The PDK used here is ASAP7 with modified .lib files: the timing, capacitance and power values were changed, while the .lef, .gds and wire RC files are unchanged. All results below are for the modified .lib, and differ from what the original PDK gives.

## src/rtl/decoder_scan_n_if.sv

```systemverilog
// Bus between control logic and the one-hot decoder/scanner: code and dwell in,
// select lines and status out.
interface decoder_scan_n_if #(
  parameter int SEL_W   = 3,
  parameter int OUT_W   = 8,
  parameter int DWELL_W = 8
);
  logic               enable;
  logic               mode;
  logic [SEL_W-1:0]   in;
  logic [DWELL_W-1:0] dwell;
  logic [OUT_W-1:0]   out;
  logic [SEL_W-1:0]   cur_sel;
  logic               wrap;
  logic               err;

  modport master (
    output enable, mode, in, dwell,
    input  out, cur_sel, wrap, err
  );

  modport slave (
    input  enable, mode, in, dwell,
    output out, cur_sel, wrap, err
  );
endinterface

```

## src/rtl/decoder_scan_n.sv

```systemverilog
// Registered binary-to-one-hot decoder with an autonomous scan mode that walks
// every line, holding each for dwell+1 cycles. All outputs are flops.
//
// state    | meaning
// S_IDLE   | disabled: out blanked, scan position and dwell count frozen
// S_DIRECT | out decodes the live binary code
// S_SCAN   | out steps through lines 0..OUT_W-1 autonomously
module decoder_scan_n #(
  parameter int SEL_W   = 3,
  parameter int OUT_W   = 8,
  parameter int DWELL_W = 8
) (
  input logic             clk,
  input logic             rst,
  decoder_scan_n_if.slave bus
);

  typedef enum logic [1:0] {S_IDLE, S_DIRECT, S_SCAN} state_t;

  // One extra bit so OUT_W == 2**SEL_W still compares correctly.
  localparam logic [SEL_W:0]   NUM_LINES = (SEL_W+1)'(OUT_W);
  localparam logic [SEL_W-1:0] LAST_SEL  = SEL_W'(OUT_W - 1);

  state_t             state;
  logic [DWELL_W-1:0] cnt;
  logic               code_valid;
  logic [SEL_W-1:0]   next_sel;

  function automatic logic [OUT_W-1:0] onehot(input logic [SEL_W-1:0] s);
    logic [OUT_W-1:0] o;
    o = '0;
    for (int i = 0; i < OUT_W; i++) begin
      o[i] = (s == SEL_W'(i));
    end
    return o;
  endfunction

  assign code_valid = ({1'b0, bus.in} < NUM_LINES);
  assign next_sel   = (bus.cur_sel == LAST_SEL) ? '0 : bus.cur_sel + SEL_W'(1);

  always_ff @(posedge clk) begin
    if (rst) begin
      state       <= S_IDLE;
      bus.out     <= '0;
      bus.cur_sel <= '0;
      bus.wrap    <= 1'b0;
      bus.err     <= 1'b0;
      cnt         <= '0;
    end else if (!bus.enable) begin
      state    <= S_IDLE;
      bus.out  <= '0;
      bus.wrap <= 1'b0;
      bus.err  <= 1'b0;
    end else if (!bus.mode) begin
      state    <= S_DIRECT;
      bus.wrap <= 1'b0;
      cnt      <= '0;
      if (code_valid) begin
        bus.out     <= onehot(bus.in);
        bus.cur_sel <= bus.in;
        bus.err     <= 1'b0;
      end else begin
        bus.out <= '0;
        bus.err <= 1'b1;
      end
    end else begin
      state   <= S_SCAN;
      bus.err <= 1'b0;
      case (state)
        S_DIRECT: begin
          bus.out     <= onehot('0);
          bus.cur_sel <= '0;
          bus.wrap    <= 1'b0;
          cnt         <= '0;
        end
        // Resume shows the frozen line first; stepping starts on the next edge.
        S_IDLE: begin
          bus.out  <= onehot(bus.cur_sel);
          bus.wrap <= 1'b0;
        end
        default: begin
          if (cnt >= bus.dwell) begin
            cnt         <= '0;
            bus.cur_sel <= next_sel;
            bus.out     <= onehot(next_sel);
            bus.wrap    <= (bus.cur_sel == LAST_SEL);
          end else begin
            cnt      <= cnt + DWELL_W'(1);
            bus.wrap <= 1'b0;
          end
        end
      endcase
    end
  end

endmodule

```

## src/flat_wrapper.sv

```systemverilog
// flat-port wrapper written by rule: the top's interface ports become plain ports
module decoder_scan_n_flat 
#(
  parameter int SEL_W   = 3,
  parameter int OUT_W   = 8,
  parameter int DWELL_W = 8
)
  (clk, rst, bus_enable, bus_mode, bus_in, bus_dwell, bus_out, bus_cur_sel, bus_wrap, bus_err);
  decoder_scan_n_if #(.SEL_W(SEL_W), .OUT_W(OUT_W), .DWELL_W(DWELL_W)) bus_i ();
  input logic clk;
  input logic rst;
  input wire logic [$bits(bus_i.enable)-1:0] bus_enable;
  input wire logic [$bits(bus_i.mode)-1:0] bus_mode;
  input wire logic [$bits(bus_i.in)-1:0] bus_in;
  input wire logic [$bits(bus_i.dwell)-1:0] bus_dwell;
  output wire logic [$bits(bus_i.out)-1:0] bus_out;
  output wire logic [$bits(bus_i.cur_sel)-1:0] bus_cur_sel;
  output wire logic [$bits(bus_i.wrap)-1:0] bus_wrap;
  output wire logic [$bits(bus_i.err)-1:0] bus_err;
  assign bus_i.enable = bus_enable;
  assign bus_i.mode = bus_mode;
  assign bus_i.in = bus_in;
  assign bus_i.dwell = bus_dwell;
  assign bus_out = bus_i.out;
  assign bus_cur_sel = bus_i.cur_sel;
  assign bus_wrap = bus_i.wrap;
  assign bus_err = bus_i.err;
  decoder_scan_n #(.SEL_W(SEL_W), .OUT_W(OUT_W), .DWELL_W(DWELL_W)) u_core (.clk(clk), .rst(rst), .bus(bus_i));
endmodule
```

## config.mk

```make
export PLATFORM = asap7
export DESIGN_NAME = decoder_scan_n_flat
export DESIGN_NICKNAME = d
export VERILOG_FILES = /design/src/rtl/decoder_scan_n_if.sv /design/src/rtl/decoder_scan_n.sv /design/src/flat_wrapper.sv
export SDC_FILE = /design/constraint.sdc
export NUM_CORES = 1
export LEC_CHECK = 0
export ABC_AREA = 1
export BUFFER_PORTS_ARGS = -buffer_cell BUFx2_ASAP7_75t_R
export CORE_ASPECT_RATIO = 0.7
export CORE_MARGIN = 0.75
export CORE_UTILIZATION = 27
export CORNER = WC
export CTS_BUF_LIST = BUFx8_ASAP7_75t_R
export DETAILED_ROUTE_END_ITERATION = 6
export MAX_ROUTING_LAYER = M5
export SETUP_SLACK_MARGIN = 20.0
export SLEW_MARGIN = 20
export SYNTH_ARGS = -nofsm -noshare
export SYNTH_HDL_FRONTEND = slang
export SYNTH_SLANG_ARGS = --single-unit
export WC_NLDM_LIB_FILES = /design/modified/asap7sc7p5t_AO_RVT_SS_nldm_211120.lib /design/modified/asap7sc7p5t_INVBUF_RVT_SS_nldm_220122.lib /design/modified/asap7sc7p5t_OA_RVT_SS_nldm_211120.lib /design/modified/asap7sc7p5t_SIMPLE_RVT_SS_nldm_211120.lib /design/modified/asap7sc7p5t_SEQ_RVT_SS_nldm_220123.lib
```

## constraint.sdc

```tcl
# times in ps, capacitances in fF
create_clock -name clk -period 350 [get_ports clk]
set_input_delay 35 -clock clk [delete_from_list [all_inputs] [get_ports clk]]
set_output_delay 35 -clock clk [all_outputs]
set_load 1 [all_outputs]
```

## asap7_excerpts/config.mk

```make
# Some lines of asap7/config.mk
# The design's config.mk overrides what is set with ?=.
export DONT_USE_CELLS          = *x1p*_ASAP7* *xp*_ASAP7*
export DONT_USE_CELLS          += SDF* ICG*
export PLACE_DENSITY ?= 0.60
export MIN_ROUTING_LAYER       ?= M2
export MIN_CLK_ROUTING_LAYER   ?= M4
export MAX_ROUTING_LAYER       ?= M7
```

## asap7_excerpts/tech.lef

```lef
# Some lines of asap7/lef/asap7_tech_1x_201209.lef
LAYER M1
  TYPE ROUTING ;
  DIRECTION VERTICAL ;
  PITCH 0.036 ;
  WIDTH 0.018 ;
END M1
LAYER M2
  TYPE ROUTING ;
  DIRECTION HORIZONTAL ;
  WIDTH 0.018 ;
  PITCH 0.045 0.036 ;
END M2
LAYER M3
  TYPE ROUTING ;
  DIRECTION VERTICAL ;
  PITCH 0.036 ;
  WIDTH 0.018 ;
END M3
LAYER M4
  TYPE ROUTING ;
  DIRECTION HORIZONTAL ;
  PITCH 0.048 ;
  WIDTH 0.024 ;
END M4
LAYER M5
  TYPE ROUTING ;
  DIRECTION VERTICAL ;
  PITCH 0.048 ;
  WIDTH 0.024 ;
END M5
LAYER M6
  TYPE ROUTING ;
  DIRECTION HORIZONTAL ;
  PITCH 0.064 ;
  WIDTH 0.032 ;
END M6
LAYER M7
  TYPE ROUTING ;
  DIRECTION VERTICAL ;
  PITCH 0.064 ;
  WIDTH 0.032 ;
  TYPE ROUTING ;
  DIRECTION VERTICAL ;
END M7
# Some lines of asap7/lef/asap7sc7p5t_28_R_1x_220121a.lef
SITE asap7sc7p5t
  CLASS CORE ;
  SIZE 0.054 BY 0.270 ;
END asap7sc7p5t
```

## asap7_excerpts/setRC.tcl

```tcl
# Some lines of asap7/setRC.tcl
# kohm/um and fF/um, for estimates until the routed wires are extracted.
set_layer_rc -layer M2 -resistance 4.62311E-02 -capacitance 1.84542E-01
set_layer_rc -layer M3 -resistance 3.63251E-02 -capacitance 1.53955E-01
set_layer_rc -layer M4 -resistance 2.03083E-02 -capacitance 1.89434E-01
set_layer_rc -layer M5 -resistance 1.93005E-02 -capacitance 1.71593E-01
set_layer_rc -layer M6 -resistance 1.18619E-02 -capacitance 1.76146E-01
set_layer_rc -layer M7 -resistance 1.25311E-02 -capacitance 1.47030E-01
set_wire_rc -signal -resistance 3.23151E-02 -capacitance 1.73323E-01
set_wire_rc -clock -resistance 5.13971E-02 -capacitance 1.44549E-01
```

## asap7_excerpts/modified/cells.lib

```liberty
/* modified .lib: these are not the original PDK's values */
/* An excerpt, not the whole library; the values are the modified ones that the flow read. It holds,
   for a selection of cell families, the type with the most total area after synthesis of the first
   run. It also covers part of the worst setup path after synthesis of the first run. Delay tables
   are given for some arcs of that path, cut to the rows and columns near its slews and loads. The
   other tables are samples, cut to their first index points. Units and nominal conditions, the same
   in each file, are given once. Everything else is left out. */
/* /design/modified/asap7sc7p5t_AO_RVT_SS_nldm_211120.lib (modified) */
library (asap7sc7p5t_AO_RVT_SS_nldm_211120) {
  delay_model : table_lookup;
  capacitive_load_unit (1,ff);
  leakage_power_unit : "1pW";
  time_unit : "1ps";
  voltage_unit : "1V";
  nom_voltage : 0.63;
  lu_table_template (delay_template_7x7_x1) {
    variable_1 : input_net_transition;
    variable_2 : total_output_net_capacitance;
  }
  cell (AO21x1_ASAP7_75t_R) {
    area : 0.08748;
    leakage_power () {
      value : 1515.79;
    }
    pin (Y) {
      direction : output;
      function : "(A1 * A2) + (B)";
      max_capacitance : 46.08;
      timing () {
        related_pin : "A1";
        timing_sense : positive_unate;
        timing_type : combinational;
        cell_fall (delay_template_7x7_x1) {
          index_1 ("10, 20, 40");
          index_2 ("0.72, 1.44");
          values ( \
            "25.149, 28.9322", \
            "27.5004, 31.2385", \
            "32.3505, 36.112" \
          );
        }
      }
    }
    pin (A1) {
      direction : input;
      capacitance : 0.493926;
    }
    pin (A2) {
      direction : input;
      capacitance : 0.507122;
    }
    pin (B) {
      direction : input;
      capacitance : 0.507975;
    }
  }
}
/* /design/modified/asap7sc7p5t_INVBUF_RVT_SS_nldm_220122.lib (modified) */
library (asap7sc7p5t_INVBUF_RVT_SS_nldm_211120) {
  lu_table_template (delay_template_7x7_x1) {
    variable_1 : input_net_transition;
    variable_2 : total_output_net_capacitance;
  }
  cell (BUFx12f_ASAP7_75t_R) {
    area : 0.26244;
    leakage_power () {
      value : 11202.2;
    }
    pin (Y) {
      direction : output;
      function : "A";
      max_capacitance : 368.64;
      timing () {
        related_pin : "A";
        timing_sense : positive_unate;
        timing_type : combinational;
        cell_fall (delay_template_7x7_x1) {
          index_1 ("10, 20, 40, 80");
          index_2 ("5.76, 11.52");
          values ( \
            "29.3234, 33.3143", \
            "33.4182, 37.4211", \
            "41.291, 45.3858", \
            "52.7475, 57.0621" \
          );
        }
      }
    }
    pin (A) {
      direction : input;
      capacitance : 1.5013;
    }
  }
  cell (INVx1_ASAP7_75t_R) {
    area : 0.04374;
    leakage_power () {
      value : 813.232;
    }
    pin (Y) {
      direction : output;
      function : "!A";
      max_capacitance : 46.08;
      timing () {
        related_pin : "A";
        timing_sense : negative_unate;
        timing_type : combinational;
        cell_rise (delay_template_7x7_x1) {
          index_1 ("5, 10");
          index_2 ("0.72, 1.44, 2.88");
          values ( \
            "10.0354, 14.7695, 24.1175", \
            "11.8226, 16.5894, 25.948" \
          );
        }
      }
    }
    pin (A) {
      direction : input;
      capacitance : 0.555615;
    }
  }
}
/* /design/modified/asap7sc7p5t_OA_RVT_SS_nldm_211120.lib (modified) */
library (asap7sc7p5t_OA_RVT_SS_nldm_211120) {
  lu_table_template (delay_template_7x7_x1) {
    variable_1 : input_net_transition;
    variable_2 : total_output_net_capacitance;
  }
  power_lut_template (power_template_7x7_x1) {
    variable_1 : input_transition_time;
    variable_2 : total_output_net_capacitance;
  }
  cell (OAI21x1_ASAP7_75t_R) {
    area : 0.11664;
    leakage_power () {
      value : 2634.71;
    }
    pin (Y) {
      direction : output;
      function : "(!A1 * !A2) + (!B)";
      max_capacitance : 46.08;
      timing () {
        related_pin : "A1";
        timing_sense : negative_unate;
        timing_type : combinational;
        cell_rise (delay_template_7x7_x1) {
          index_1 ("10, 20");
          index_2 ("2.88, 5.76");
          values ( \
            "28.0157, 44.8161", \
            "30.8256, 47.6614" \
          );
        }
      }
      internal_power () {
        related_pin : "B";
        when : "(!A1 * A2)";
        rise_power (power_template_7x7_x1) {
          index_1 ("5, 10");
          index_2 ("0.72, 1.44, 2.88");
          values ( \
            "0.278535, 0.28202, 0.285078", \
            "0.273584, 0.277062, 0.281992" \
          );
        }
      }
    }
    pin (A1) {
      direction : input;
      capacitance : 0.699203;
    }
    pin (A2) {
      direction : input;
      capacitance : 0.59457;
    }
    pin (B) {
      direction : input;
      capacitance : 0.793941;
    }
  }
}
/* /design/modified/asap7sc7p5t_SIMPLE_RVT_SS_nldm_211120.lib (modified) */
library (asap7sc7p5t_SIMPLE_RVT_SS_nldm_211120) {
  lu_table_template (delay_template_7x7_x1) {
    variable_1 : input_net_transition;
    variable_2 : total_output_net_capacitance;
  }
  power_lut_template (power_template_7x7_x1) {
    variable_1 : input_transition_time;
    variable_2 : total_output_net_capacitance;
  }
  cell (AND3x1_ASAP7_75t_R) {
    area : 0.08748;
    leakage_power () {
      value : 1809.36;
    }
    pin (Y) {
      direction : output;
      function : "(A * B * C)";
      max_capacitance : 46.08;
      timing () {
        related_pin : "A";
        timing_sense : positive_unate;
        timing_type : combinational;
        cell_rise (delay_template_7x7_x1) {
          index_1 ("5, 10");
          index_2 ("0.72, 1.44");
          values ( \
            "27.1849, 32.1303", \
            "28.2111, 33.1272" \
          );
        }
      }
    }
    pin (A) {
      direction : input;
      capacitance : 0.427961;
    }
    pin (B) {
      direction : input;
      capacitance : 0.398684;
    }
    pin (C) {
      direction : input;
      capacitance : 0.398068;
    }
  }
  cell (NAND2x1_ASAP7_75t_R) {
    area : 0.08748;
    leakage_power () {
      value : 703.731;
    }
    pin (Y) {
      direction : output;
      function : "(!A) + (!B)";
      max_capacitance : 46.08;
      timing () {
        related_pin : "A";
        timing_sense : negative_unate;
        timing_type : combinational;
        cell_rise (delay_template_7x7_x1) {
          index_1 ("40, 80, 160");
          index_2 ("0.72, 1.44");
          values ( \
            "22.7197, 27.336", \
            "30.6761, 36.9767", \
            "41.6729, 50.3172" \
          );
        }
      }
      timing () {
        related_pin : "B";
        timing_sense : negative_unate;
        timing_type : combinational;
        cell_fall (delay_template_7x7_x1) {
          index_1 ("10, 20");
          index_2 ("0.72, 1.44");
          values ( \
            "8.98456, 11.6892", \
            "11.4679, 14.5498" \
          );
        }
      }
    }
    pin (A) {
      direction : input;
      capacitance : 0.860156;
    }
    pin (B) {
      direction : input;
      capacitance : 0.859733;
    }
  }
  cell (NOR2x1_ASAP7_75t_R) {
    area : 0.08748;
    leakage_power () {
      value : 1041.45;
    }
    pin (Y) {
      direction : output;
      function : "(!A * !B)";
      max_capacitance : 46.08;
      internal_power () {
        related_pin : "B";
        rise_power (power_template_7x7_x1) {
          index_1 ("5, 10, 20");
          index_2 ("0.72, 1.44");
          values ( \
            "0.250688, 0.254337", \
            "0.243967, 0.248343", \
            "0.238545, 0.242105" \
          );
        }
      }
    }
    pin (A) {
      direction : input;
      capacitance : 0.629937;
    }
    pin (B) {
      direction : input;
      capacitance : 0.640288;
    }
  }
  cell (NOR2x2_ASAP7_75t_R) {
    area : 0.1458;
    pin (Y) {
      direction : output;
      function : "(!A * !B)";
      max_capacitance : 92.16;
      timing () {
        related_pin : "B";
        timing_sense : negative_unate;
        timing_type : combinational;
        cell_fall (delay_template_7x7_x1) {
          index_1 ("20, 40, 80");
          index_2 ("2.88, 5.76, 11.52");
          values ( \
            "15.3452, 20.9793, 32.1863", \
            "20.5325, 26.9384, 38.0661", \
            "27.9366, 36.7848, 50.1374" \
          );
        }
      }
    }
    pin (A) {
      direction : input;
      capacitance : 1.21279;
    }
    pin (B) {
      direction : input;
      capacitance : 1.29124;
    }
  }
  cell (OR3x1_ASAP7_75t_R) {
    area : 0.08748;
    leakage_power () {
      value : 1297.88;
    }
    pin (Y) {
      direction : output;
      function : "(A) + (B) + (C)";
      max_capacitance : 46.08;
      timing () {
        related_pin : "A";
        timing_sense : positive_unate;
        timing_type : combinational;
        cell_rise (delay_template_7x7_x1) {
          index_1 ("5, 10");
          index_2 ("0.72, 1.44");
          values ( \
            "20.2133, 25.3341", \
            "22.0458, 27.1917" \
          );
        }
      }
    }
    pin (A) {
      direction : input;
      capacitance : 0.46131;
    }
    pin (B) {
      direction : input;
      capacitance : 0.429159;
    }
    pin (C) {
      direction : input;
      capacitance : 0.429596;
    }
  }
  cell (TIELOx1_ASAP7_75t_R) {
    area : 0.04374;
    leakage_power () {
      value : 2.6456;
    }
    pin (L) {
      direction : output;
      function : "0";
    }
  }
  cell (XOR2x1_ASAP7_75t_R) {
    area : 0.17496;
    leakage_power () {
      value : 2813.76;
    }
    pin (Y) {
      direction : output;
      function : "(A * !B) + (!A * B)";
      max_capacitance : 46.08;
      timing () {
        related_pin : "A";
        timing_sense : positive_unate;
        timing_type : combinational;
        when : "!B";
        cell_rise (delay_template_7x7_x1) {
          index_1 ("5, 10");
          index_2 ("0.72, 1.44, 2.88");
          values ( \
            "35.4242, 42.603, 56.3015", \
            "37.9911, 45.1667, 58.8578" \
          );
        }
      }
    }
    pin (A) {
      direction : input;
      capacitance : 1.05568;
    }
    pin (B) {
      direction : input;
      capacitance : 1.06145;
    }
  }
}
/* /design/modified/asap7sc7p5t_SEQ_RVT_SS_nldm_220123.lib (modified) */
library (asap7sc7p5t_SEQ_RVT_SS_nldm_220123) {
  lu_table_template (delay_template_7x7) {
    variable_1 : input_net_transition;
    variable_2 : total_output_net_capacitance;
  }
  power_lut_template (passive_power_template_7x1) {
    variable_1 : input_transition_time;
  }
  cell (DFFHQNx1_ASAP7_75t_R) {
    area : 0.2916;
    leakage_power () {
      value : 3526.03;
    }
    pin (QN) {
      direction : output;
      function : "IQN";
      max_capacitance : 46.08;
      timing () {
        related_pin : "CLK";
        timing_sense : non_unate;
        timing_type : rising_edge;
        cell_fall (delay_template_7x7) {
          index_1 ("5, 10");
          index_2 ("1.44, 2.88, 5.76");
          values ( \
            "80.3416, 93.9426, 113.744", \
            "82.2225, 95.8371, 115.644" \
          );
        }
      }
    }
    pin (CLK) {
      direction : input;
      capacitance : 0.455571;
      internal_power () {
        when : "(!D * !QN)";
        fall_power (passive_power_template_7x1) {
          index_1 ("5, 10");
          values ( \
            "0.406172, 0.404279" \
          );
        }
      }
    }
    pin (D) {
      direction : input;
      capacitance : 0.535221;
    }
    ff (IQN,IQNN) {
      clocked_on : "CLK";
      next_state : "!D";
    }
  }
}
```

Results with the modified .lib:
The excerpt's cells in the synthesized netlist of the first run
cells by type
  cell type                      number  area of all instances (µm²)
  DFFHQNx1                       22      6.415
  NOR2x1                         55      4.811
  OAI21x1                        16      1.866
  NAND2x1                        21      1.837
  INVx1                          27      1.181
  AO21x1                         11      0.962
  NOR2x2                         6       0.875
  AND3x1                         7       0.612
  OR3x1                          5       0.437
  XOR2x1                         2       0.350
  BUFx12f                        1       0.262
  TIELOx1                        1       0.044
  types not in the excerpt (19)  40      4.403
  total                          214     24.057

Worst setup path after synthesis of the first run, arc by arc
No wires, ideal clock.

start of the path
  kind = register -> register
  clock arrival at the launching flip-flop = 0.0 ps

arcs
  cell type  timing arc  edge in and out  slew at the input (ps)  load (fF)  cell delay (ps)
  DFFHQNx1   CLK to QN   rise to fall     0.0                     3.27       94.7
  NAND2x1    A to Y      fall to rise     60.9                    1.35       31.7
  OAI21x1    B to Y      rise to fall     34.9                    1.29       21.3
  NOR2x2     B to Y      fall to rise     23.1                    0.86       12.1
  NAND2x1    B to Y      rise to fall     13.7                    0.69       9.8
  OAI21x1    A1 to Y     fall to rise     10.5                    2.95       28.6
  NOR2x2     B to Y      rise to fall     48.8                    4.42       25.9
  BUFx12f    A to Y      fall to fall     26.8                    6.59       36.7
  AO21x1     A1 to Y     fall to fall     15.9                    1.29       29.5
  NOR2x2     B to Y      fall to rise     17.2                    0.54       10.1

at the end point
  arrival time = 300.4 ps
  data required time = 321.3 ps
  slack = 21.0 ps

Results with the modified .lib:
==> results.txt, run 1 <==
----------------------------------------------------
[STA]
  Slew Viols, Final ... 0
  Hold slack ... -0.02195 ps
  Fin Clk Skew ... ~4.7 ps
  Post-route setup TNS ... 0 ps
  Share of the clock period used by the worst path after layout ... 93.81%
  Total count of hold-check failures in the final report ... 1
  Worst slew margin relative to its limit ... around two thirds
  Peak clock frequency supported by timing ... just over 3000 MHz
  Setup repair after global routing missed its margin ... true
  Finish-stage setup viols ... 0
  Slew @ Worst Pin ... a little over 100 ps
  Shortest period the worst path allows ... 328.3 ps

[GRT]
  Total grt overflow ... 0
  Pin count of the biggest net entering global routing ... 17
  Via count of the first global-routing pass ... around 1600
  Overall global routing resource usage ... 5.608%
  Fraction of M2 tracks used by global routing ... 10.77%
  Most crowded layer after global routing ... M2
  Global-route wire length before repair ... approximately 670 um
  M4 Resource Use GR ... between 1.5 and 2%
  M3 global-route usage ... under 10%

[Clock tree]
  Clock Root Buffer ... BUFx8_ASAP7_75t_R
  Clock insertion delay at the later pin of the skew report ... between 70 and 80 ps
  Clock sinks ... 22
  Clock-pin slew of the registers on the worst-case setup and hold paths ... between 30 and 40 ps
  Count of H-tree levels built during CTS ... 1
  Maximum count of clock buffers along a single path ... 2
  CTS tree ... built
  Total CTS buffers ... 3

[Drt]
  Final Routed Wirelength ... between 300 and 400 um
  Initial drt markers ... 21
  WL/cell ... 1.311 um
  DRC violation count after routing ... 0
  Count of antenna-violating nets left after detailed routing ... 0
  1st-pass router iterations ... 2
  Vias after detailed routing ... about 1600
  Per-cell via count in the routed design ... between 5 and 6

[Cells and area]
  Post-route cell area ... approximately 28 sq um
  Diodes inserted ... 0
  Post-layout nets ... about 260
  Area added between synthesis and finish ... 15.76%
  Most used cells in the layout excluding fill and tap cells ... 55 x NOR2x1_ASAP7_75t_R, 29 x BUFx2_ASAP7_75t_R, 27 x INVx1_ASAP7_75t_R
  Most common cell after layout, fill and taps aside ... NOR2x1_ASAP7_75t_R
  Proportion of layout cells with a drive suffix above 1 ... 25.31%

[Logic synthesis]
  Post-synth top area cell ... DFFHQNx1_ASAP7_75t_R
  Cell types with the largest area share after synthesis ... DFFHQNx1_ASAP7_75t_R 27%, NOR2x1_ASAP7_75t_R 20%, OAI21x1_ASAP7_75t_R 7.8%
  Synthesized instance count ... between 200 and 250
  Area fraction of the dominant cell type after synthesis ... a little over a quarter
  Yosys warns ... 1
  Distinct cell type count of the synthesized netlist ... 31
  Cell Area, Synth ... ~24 sq um
  Number of register bits inferred by synthesis ... 22
  Part of the Yosys area used for sequential elements ... approximately a quarter
  Mapped Avg Cell Area ... approximately 0.11 sq um
  Syn nets ... about 230

[Worst setup path]
  Max FO, Critical Path ... 16
  Kind of cell adding the most delay to the critical path ... flip-flops
  Largest incremental delay on the critical path ... 109 ps
  Highest-delay cell along the critical path ... DFFHQNx1_ASAP7_75t_R
  Critical Path Most Common Cell ... NOR2x2_ASAP7_75t_R
  Required time at the worst-slack endpoint ... just over 400 ps
  Worst endpoint data arrival time ... 386 ps
  Cell chain of the critical path ... NAND2x1, OAI21x1, NOR2x2, NAND2x1, OAI21x1, NOR2x2, AO21x1, NOR2x2
  Endpoint class of the critical path ... flop
  Setup crit start kind ... flop
  Worst Path Class, Setup ... reg -> reg
  Worst Path Buf+Inv ... 0

[Floorplan]
  I/O pin total ... 28
  Core region area ... 87.95 sq um
  Horizontal die dimension ... between 10 and 15 um
  Placement row count ... 29
  Die Span Y ... roughly 9.4 um
  Floorplan die area ... about 120 sq um
  Effective utilization at floorplan ... between 20% and 30%

[Power and ir drop]
  Highest ir drop seen on vdd ... around 2300 uV
  PD cells ... roughly 5100 nW/um^2
  Static Leak ... ~0.33 uW

[Hold path]
  Tightest Hold Check Type ... in -> reg

[Run status]
  Violations in the final reports ... hold timing
  Result of the run ... finished with violations

[Placed design]
  Half-perimeter wire length after detailed placement ... ~320 um
  Input/output buffers ... 26
  GP Congestion ... 0.5789
  Placed cell areas ... 26.87 sq um

[Flow run]
  Max-Cap Viols ... 0

----------------------------------------------------
[state kept, by name (all words and copies together), names as in the netlist]
name / count
u_core.bus.cur_sel: 3
u_core.bus.out: 8
u_core.bus.wrap: 1
u_core.cnt: 8
u_core.state: 2
[kinds of logic after synthesis]
family          count (synthesis)  synth area share (%)
compound gates                 37                 17.21
xor+xnor                        5                 3.455
buf+inv                        44                 11.09
flops                          22                 26.67
other cells                     1                0.1818
simple gates                  105                 41.39
[tightest hold or removal path, cell delays in order]
cell and delay (ps):
BUFx2_ASAP7_75t_R 25, NOR2x1_ASAP7_75t_R 14, AOI211x1_ASAP7_75t_R 17, NOR2x1_ASAP7_75t_R 10
[where the power goes]
part | total (uW) | internal [uW] | switching (uW)
Sequential | 57.0 | 54.9 | 1.99
Combinational | 32.6 | 16.4 | 16.0
Clock | 52.1 | 32.4 | 19.7
[metal layers]
| layer | up-vias | routed length (um) |
|---|---|---|
| M7 | - | 0 |
| M5 | 0 | 17 |
| M4 | 22 | 27 |
| M1 | 706 | - |
| M2 | 842 | 185 |
| M6 | 0 | 0 |
| M3 | 52 | 161 |
[worst paths after layout]
check                                 startpoint  depth (start not counted)  slack [ps]                             end
setup / recovery      u_core.cnt[5]$_SDFFE_PP0P_                          8          22  u_core.bus.out[2]$_SDFFE_PP0P_
hold / removal                         bus_in[2]                          4       -0.02  u_core.bus.out[0]$_SDFFE_PP0P_
setup reg to reg      u_core.cnt[5]$_SDFFE_PP0P_                          8          22  u_core.bus.out[2]$_SDFFE_PP0P_
hold reg to reg   u_core.bus.out[3]$_SDFFE_PP0P_                          1          76  u_core.bus.out[3]$_SDFFE_PP0P_
[through the flow]
stage,instances,total power [uW],worst slack [ps],util [%]
global placement,291,91.19,19.07,30.55
detailed placement,291,91.17,19.70,30.55
CTS,299,143.0,19.54,31.65
finish,299,141.7,21.67,31.66
global route,299,146.6,5.770,31.66
floorplan,214,84.91,20.96,-
[final cells by class]
class                      instances  area, sq um
fill                             432        60.10
multi-input combinational        147        14.93
sequential                        22        6.415
timing repair buffer              31        2.406
inverter                          36        1.764
tap                               58        1.691
clock buffer                       3       0.5249
clock inverter                     1      0.07290
tie                                1      0.04374
[cell usage after synthesis]
cell type             instances
NOR3x1_ASAP7_75t_R            2
BUFx12f_ASAP7_75t_R           1
XOR2x1_ASAP7_75t_R            2
INVx5_ASAP7_75t_R             1
AND2x2_ASAP7_75t_R            3
OA21x2_ASAP7_75t_R            1
NOR2x2_ASAP7_75t_R            6
OR3x1_ASAP7_75t_R             5
BUFx4f_ASAP7_75t_R            1
NOR2x1_ASAP7_75t_R           55
TIELOx1_ASAP7_75t_R           1
AO21x1_ASAP7_75t_R           11
XNOR2x2_ASAP7_75t_R           1
BUFx2_ASAP7_75t_R             3
BUFx6f_ASAP7_75t_R            1
INVx2_ASAP7_75t_R             8
NAND3x1_ASAP7_75t_R           1
AO21x2_ASAP7_75t_R            1
OAI21x1_ASAP7_75t_R          16
AND4x1_ASAP7_75t_R            2
AO22x1_ASAP7_75t_R            2
INVx1_ASAP7_75t_R            27
XOR2x2_ASAP7_75t_R            2
AND3x1_ASAP7_75t_R            7
AOI21x1_ASAP7_75t_R           3
NAND2x1_ASAP7_75t_R          21
OAI22x1_ASAP7_75t_R           1
BUFx3_ASAP7_75t_R             2
AOI211x1_ASAP7_75t_R          2
NAND2x2_ASAP7_75t_R           3
DFFHQNx1_ASAP7_75t_R         22
[repair_timing]
item / 4_1_cts / 5_1_grt
gates resized for setup: 0 / 1
setup buffers: 1 / 0
hold buffers: 3 / 0
pin swaps: 0 / 2
hold endpoints to repair: 3 / 0
setup endpoints to repair: 2 / 15
No activity file was read; power rests on OpenSTA's default activity.
==> inputs of run 2 (changes only) <==
HOLD_SLACK_MARGIN = 10.0   (was default)
Results with the modified .lib:
==> results.txt, run 2 (synthesized netlist as in run 1, its figures left out) <==
----------------------------------------------------
[Run status]
  Result of the run ... completed

[Drt]
  WL/cell ... about 1.3 um
  Per-cell via count in the routed design ... ~5.5
  Count of antenna-violating nets left after detailed routing ... 0
  Vias after detailed routing ... 1644
  Final Routed Wirelength ... about 390 um
  1st-pass router iterations ... 2
  DRC violation count after routing ... 0
  Initial drt markers ... 19

[Cells and area]
  Area added between synthesis and finish ... 16.36%
  Most used cells in the layout excluding fill and tap cells ... 55 x NOR2x1_ASAP7_75t_R, 31 x BUFx2_ASAP7_75t_R, 27 x INVx1_ASAP7_75t_R
  Largest registers ... u_core.bus.out (8), u_core.cnt (8), u_core.bus.cur_sel (3)
  Proportion of layout cells with a drive suffix above 1 ... 25.93%
  Post-layout nets ... between 200 and 300
  Most common cell after layout, fill and taps aside ... NOR2x1_ASAP7_75t_R
  Diodes inserted ... 0
  Post-route cell area ... roughly 28 sq um
  Fill cell total of the finished layout ... ~430

[Floorplan]
  Floorplan die area ... roughly 120 sq um
  Effective utilization at floorplan ... between 20% and 30%
  Die Span Y ... around 9.4 um
  Placement row count ... 29
  I/O pin total ... 28
  Core region area ... about 88 sq um
  Horizontal die dimension ... approximately 13 um

[Clock tree]
  Clock Root Buffer ... BUFx8_ASAP7_75t_R
  Maximum count of clock buffers along a single path ... 2
  Clock insertion delay at the later pin of the skew report ... between 70 and 80 ps
  Count of H-tree levels built during CTS ... 1
  Total CTS buffers ... 3
  Clock-pin slew of the registers on the worst-case setup and hold paths ... 32 ps
  Clock sinks ... 22
  CTS tree ... built

[STA]
  Peak clock frequency supported by timing ... 3047 MHz
  Slew @ Worst Pin ... 102.1 ps
  Fin Clk Skew ... ~4.9 ps
  Worst slew margin relative to its limit ... between 60 and 70%
  Slew Viols, Final ... 0
  Shortest period the worst path allows ... 328.2 ps
  Setup repair after global routing missed its margin ... true
  Finish-stage setup viols ... 0
  Share of the clock period used by the worst path after layout ... 93.77%
  Total count of hold-check failures in the final report ... 0
  Post-route setup TNS ... 0 ps

[Placed design]
  Placed cell areas ... ~27 sq um
  Input/output buffers ... 26
  Half-perimeter wire length after detailed placement ... around 320 um
  GP Congestion ... a little under 0.6

[Power and ir drop]
  Cell-internal power ... ~100 uW
  Final total power ... between 100 and 150 uW
  Static Leak ... 0.3290 uW
  Clock network power share ... 36.6%
  Power share of the sequential group ... 40.2%
  Highest ir drop seen on vdd ... about 2300 uV
  Fraction of power consumed by combinational cells ... 23.2%
  Switch Pwr ... approximately 38 uW
  Switching power as a share of total power ... a little over a quarter
  PD cells ... between 5000 and 6000 nW/um^2

[Worst setup path]
  Largest incremental delay on the critical path ... 109 ps
  Max FO, Critical Path ... 16
  Worst Path Class, Setup ... reg -> reg
  Worst endpoint data arrival time ... between 300 and 400 ps
  Critical Path Most Common Cell ... NOR2x2_ASAP7_75t_R
  Cell chain of the critical path ... NAND2x1, OAI21x1, NOR2x2, NAND2x1, OAI21x1, NOR2x2, AO21x1, NOR2x2
  Worst Path Buf+Inv ... 0
  Setup crit start kind ... flop
  Endpoint class of the critical path ... flop
  Highest-delay cell along the critical path ... DFFHQNx1_ASAP7_75t_R
  Required time at the worst-slack endpoint ... 407 ps
  Kind of cell adding the most delay to the critical path ... flip-flops

[GRT]
  Via count of the first global-routing pass ... roughly 1600
  Global-route wire length before repair ... between 600 and 700 um
  Total grt overflow ... 0
  Pin count of the biggest net entering global routing ... 17
  Overall global routing resource usage ... between 5 and 6%

[Hold path]
  Tightest Hold Check Type ... in -> reg

[Flow run]
  Max-Cap Viols ... 0

----------------------------------------------------
==> run 2: changes by cell type in the layout (fill, tap and decap cells not counted), sizes merged <==
| cell | delta |
|---|---|
| BUF | +2 |
==> run 2: what timing repair did <==
item	4_1_cts	5_1_grt
gates resized for setup	0	1
hold buffers	5	0
endpoints found under the hold margin	5	0
setup buffers	1	0
pin swaps	0	2
setup endpoints to repair	2	16
==> run 2: worst reg2reg max path, stage by stage, from the launching register on <==
cell and delay (ps):
DFFHQNx1_ASAP7_75t_R 109, NAND2x1_ASAP7_75t_R 34, OAI21x1_ASAP7_75t_R 23, NOR2x2_ASAP7_75t_R 13, NAND2x1_ASAP7_75t_R 10, OAI21x1_ASAP7_75t_R 30
NOR2x2_ASAP7_75t_R 40, AO21x1_ASAP7_75t_R 42, NOR2x2_ASAP7_75t_R 11
==> run 2: path summary, 6_finish.rpt <==
kind / from / depth (start not counted) / end / slack, ps
setup reg to reg: u_core.cnt[5]$_SDFFE_PP0P_ / 8 / u_core.bus.out[2]$_SDFFE_PP0P_ / 22
hold reg to reg: u_core.bus.out[3]$_SDFFE_PP0P_ / 1 / u_core.bus.out[3]$_SDFFE_PP0P_ / 76
hold / removal: bus_in[0] / 4 / u_core.bus.out[0]$_SDFFE_PP0P_ / 12
setup / recovery: u_core.cnt[5]$_SDFFE_PP0P_ / 8 / u_core.bus.out[2]$_SDFFE_PP0P_ / 22
==> run 2: cell type report <==
| type | count | area [sq um] | share of cell area (%) |
|---|---|---|---|
| clock buffer | 3 | 0.5249 | 1.875 |
| multi-input combinational | 147 | 14.93 | 53.33 |
| sequential | 22 | 6.415 | 22.92 |
| timing repair buffer | 33 | 2.552 | 9.115 |
| clock inverter | 1 | 0.07290 | 0.2604 |
| tie | 1 | 0.04374 | 0.1563 |
| tap | 58 | 1.691 | 6.042 |
| inverter | 36 | 1.764 | 6.302 |
==> run 2: power by group through the flow <==
stage	combinational [uW]	clock, uW	sequential, uW
floorplan	26.8	0	58.1
global placement	32.2	0	59.0
detailed placement	32.2	0	59.0
CTS	33.2	53.2	57.0
global route	35.1	54.8	57.1
finish	33.0	51.9	57.0
==> run 2: layer usage <==
| layer | global-route usage, % | up-vias | wire length (um) |
|---|---|---|---|
| M1 | - | 710 | - |
| M2 | 10.77 | 850 | 184 |
| M3 | 7.197 | 61 | 161 |
| M4 | 1.763 | 23 | 29 |
| M5 | 1.712 | 0 | 17 |
| M6 | - | 0 | 0 |
| M7 | - | - | 0 |
==> run 2: per-stage QoR <==
stage | utilization [%] | hold WS [ps] | std cells | setup WS [ps]
floorplan | - | 45.15 | 214 | 20.96
global placement | 30.55 | 72.11 | 291 | 19.07
detailed placement | 30.55 | 72.20 | 291 | 19.70
finish | 31.83 | 12.15 | 301 | 21.81
CTS | 31.81 | 12.63 | 301 | 19.54
global route | 31.83 | 18.07 | 301 | 5.723
==> inputs of run 3 (changes only) <==
CORE_UTILIZATION = 55   (was 27)
PLACE_DENSITY = 0.79   (was default)
Results with the modified .lib:
==> results.txt, run 3 (synthesized netlist as in run 1, its figures left out) <==
----------------------------------------------------
[Drt]
  WL/cell ... 1.358 um
  DRC violation count after routing ... 0
  Final Routed Wirelength ... around 380 um
  Initial drt markers ... 20
  Per-cell via count in the routed design ... 5.798
  Vias after detailed routing ... roughly 1600
  1st-pass router iterations ... 2
  Count of antenna-violating nets left after detailed routing ... 0

[Cells and area]
  Largest registers ... u_core.bus.out (8), u_core.cnt (8), u_core.bus.cur_sel (3)
  Fill cell total of the finished layout ... 256
  Post-layout nets ... between 200 and 300
  Utilization of the core after routing ... approximately 64%
  Most used cells in the layout excluding fill and tap cells ... 56 x NOR2x1_ASAP7_75t_R, 31 x BUFx2_ASAP7_75t_R, 27 x INVx1_ASAP7_75t_R
  Area occupied by registers ... ~6.4 sq um
  Most common cell after layout, fill and taps aside ... NOR2x1_ASAP7_75t_R
  Multi-input gate area in the final layout ... approximately 15 sq um
  Diodes inserted ... 0
  Proportion of layout cells with a drive suffix above 1 ... approximately 25%
  Area added between synthesis and finish ... 13.64%

[Clock tree]
  Clock sinks ... 22
  Count of H-tree levels built during CTS ... 1
  Clock Root Buffer ... BUFx8_ASAP7_75t_R
  Clock-pin slew of the registers on the worst-case setup and hold paths ... 27 ps
  CTS tree ... built
  Total CTS buffers ... 3
  Maximum count of clock buffers along a single path ... 2
  Clock insertion delay at the later pin of the skew report ... a little over 70 ps

[STA]
  Fin Clk Skew ... around 2.5 ps
  Hold slack ... 16.19 ps
  Shortest period the worst path allows ... about 330 ps
  Share of the clock period used by the worst path after layout ... a little over nine tenths
  Setup repair after global routing missed its margin ... true
  Worst slew margin relative to its limit ... roughly two thirds
  Slew @ Worst Pin ... roughly 100 ps
  Total count of hold-check failures in the final report ... 0
  Peak clock frequency supported by timing ... 3038 MHz
  Post-route worst setup slack ... around 21 ps
  Post-route setup TNS ... 0 ps
  Finish-stage setup viols ... 0
  Slew Viols, Final ... 0

[GRT]
  Overall global routing resource usage ... about a tenth
  Global-route wire length before repair ... ~650 um
  Total grt overflow ... 0
  Pin count of the biggest net entering global routing ... 12
  Via count of the first global-routing pass ... 1574

[Worst setup path]
  Largest incremental delay on the critical path ... ~110 ps
  Setup crit start kind ... flop
  Highest-delay cell along the critical path ... DFFHQNx1_ASAP7_75t_R
  Cell chain of the critical path ... NAND2x2, NAND2x1, NOR2x2, AOI21x1, OAI21x1, OAI21x1, NAND2x2, NOR2x1
  Max FO, Critical Path ... 7
  Endpoint class of the critical path ... flop
  Worst endpoint data arrival time ... ~380 ps
  Worst Path Class, Setup ... reg -> reg
  Required time at the worst-slack endpoint ... roughly 400 ps

[Placed design]
  Input/output buffers ... 26
  Setup slack after placement ... roughly 13 ps
  Half-perimeter wire length after detailed placement ... 310.6 um
  GP Congestion ... 0.5851

[Run status]
  Result of the run ... completed

[Power and ir drop]
  Static Leak ... roughly 0.33 uW
  PD cells ... slightly above 5000 nW/um^2
  Highest ir drop seen on vdd ... between 2000 and 2500 uV
  Final total power ... between 100 and 150 uW

[Floorplan]
  Horizontal die dimension ... about 9.4 um
  I/O pin total ... 28
  Floorplan die area ... about 66 sq um
  Die Span Y ... around 7 um
  Placement row count ... 20
  Core region area ... about 43 sq um
  Effective utilization at floorplan ... 56.51%

[Flow run]
  Max-Cap Viols ... 0

[Hold path]
  Tightest Hold Check Type ... in -> reg

----------------------------------------------------
[run 3: cell types whose count changed in the layout (fill, tap and decap cells not counted)]
cell                previous run  this run
INVx3_ASAP7_75t_R              2         1
NOR2x1_ASAP7_75t_R            55        56
BUFx6f_ASAP7_75t_R             2         1
[run 3: layout make-up]
cell class | count | area share [%]
clock buffer | 3 | 1.920
tie | 1 | 0.1600
multi-input combinational | 148 | 54.93
timing repair buffer | 32 | 8.800
tap | 40 | 4.267
sequential | 22 | 23.47
inverter | 36 | 6.453
[run 3: timing repair]
item | 4_1_cts | 5_1_grt
cloned | 1 | 0
hold endpoints to repair | 4 | 0
hold buffers | 5 | 0
endpoints found under the setup margin | 3 | 19
pin swaps | 1 | 17
gates resized for setup | 0 | 1
setup buffers | 0 | 1
[run 3: per-stage QoR]
stage | cells | area (sq um)
floorplan | 214 | 24.06
global placement | 272 | 26.20
detailed placement | 272 | 26.20
CTS | 281 | 27.18
global route | 282 | 27.34
finish | 282 | 27.34
[run 3: layer usage]
layer / GRT usage [%] / wire [um]
M7: - / 0
M6: - / 0
M5: 1.527 / 10
M4: 2.843 / 32
M3: 13.01 / 158
M2: 19.73 / 182
[run 3: critical path: cells and delay by family (launching register included)]
| family | cells | cell delay [ps] |
|---|---|---|
| compound gates | 3 | 95 |
| flops | 1 | 109 |
| simple gates | 5 | 106 |
[run 3: report_power, final]
group	switching (uW)	internal (uW)	total [uW]	leakage, uW
Sequential	2.04	55.0	57.1	0.0637
Combinational	16.0	16.1	32.4	0.252
Clock	16.8	31.1	47.8	0.00980
[run 3: final timing paths]
| kind | startpoint | end | slack [ps] | cells past startpoint |
|---|---|---|---|---|
| max | u_core.cnt[7]$_SDFFE_PP0P_ | u_core.cnt[0]$_SDFFE_PP0P_ | 21 | 8 |
| min | bus_in[0] | u_core.bus.out[0]$_SDFFE_PP0P_ | 16 | 4 |
| max reg2reg | u_core.cnt[7]$_SDFFE_PP0P_ | u_core.cnt[0]$_SDFFE_PP0P_ | 21 | 8 |
| min reg2reg | u_core.bus.out[3]$_SDFFE_PP0P_ | u_core.bus.out[3]$_SDFFE_PP0P_ | 76 | 1 |
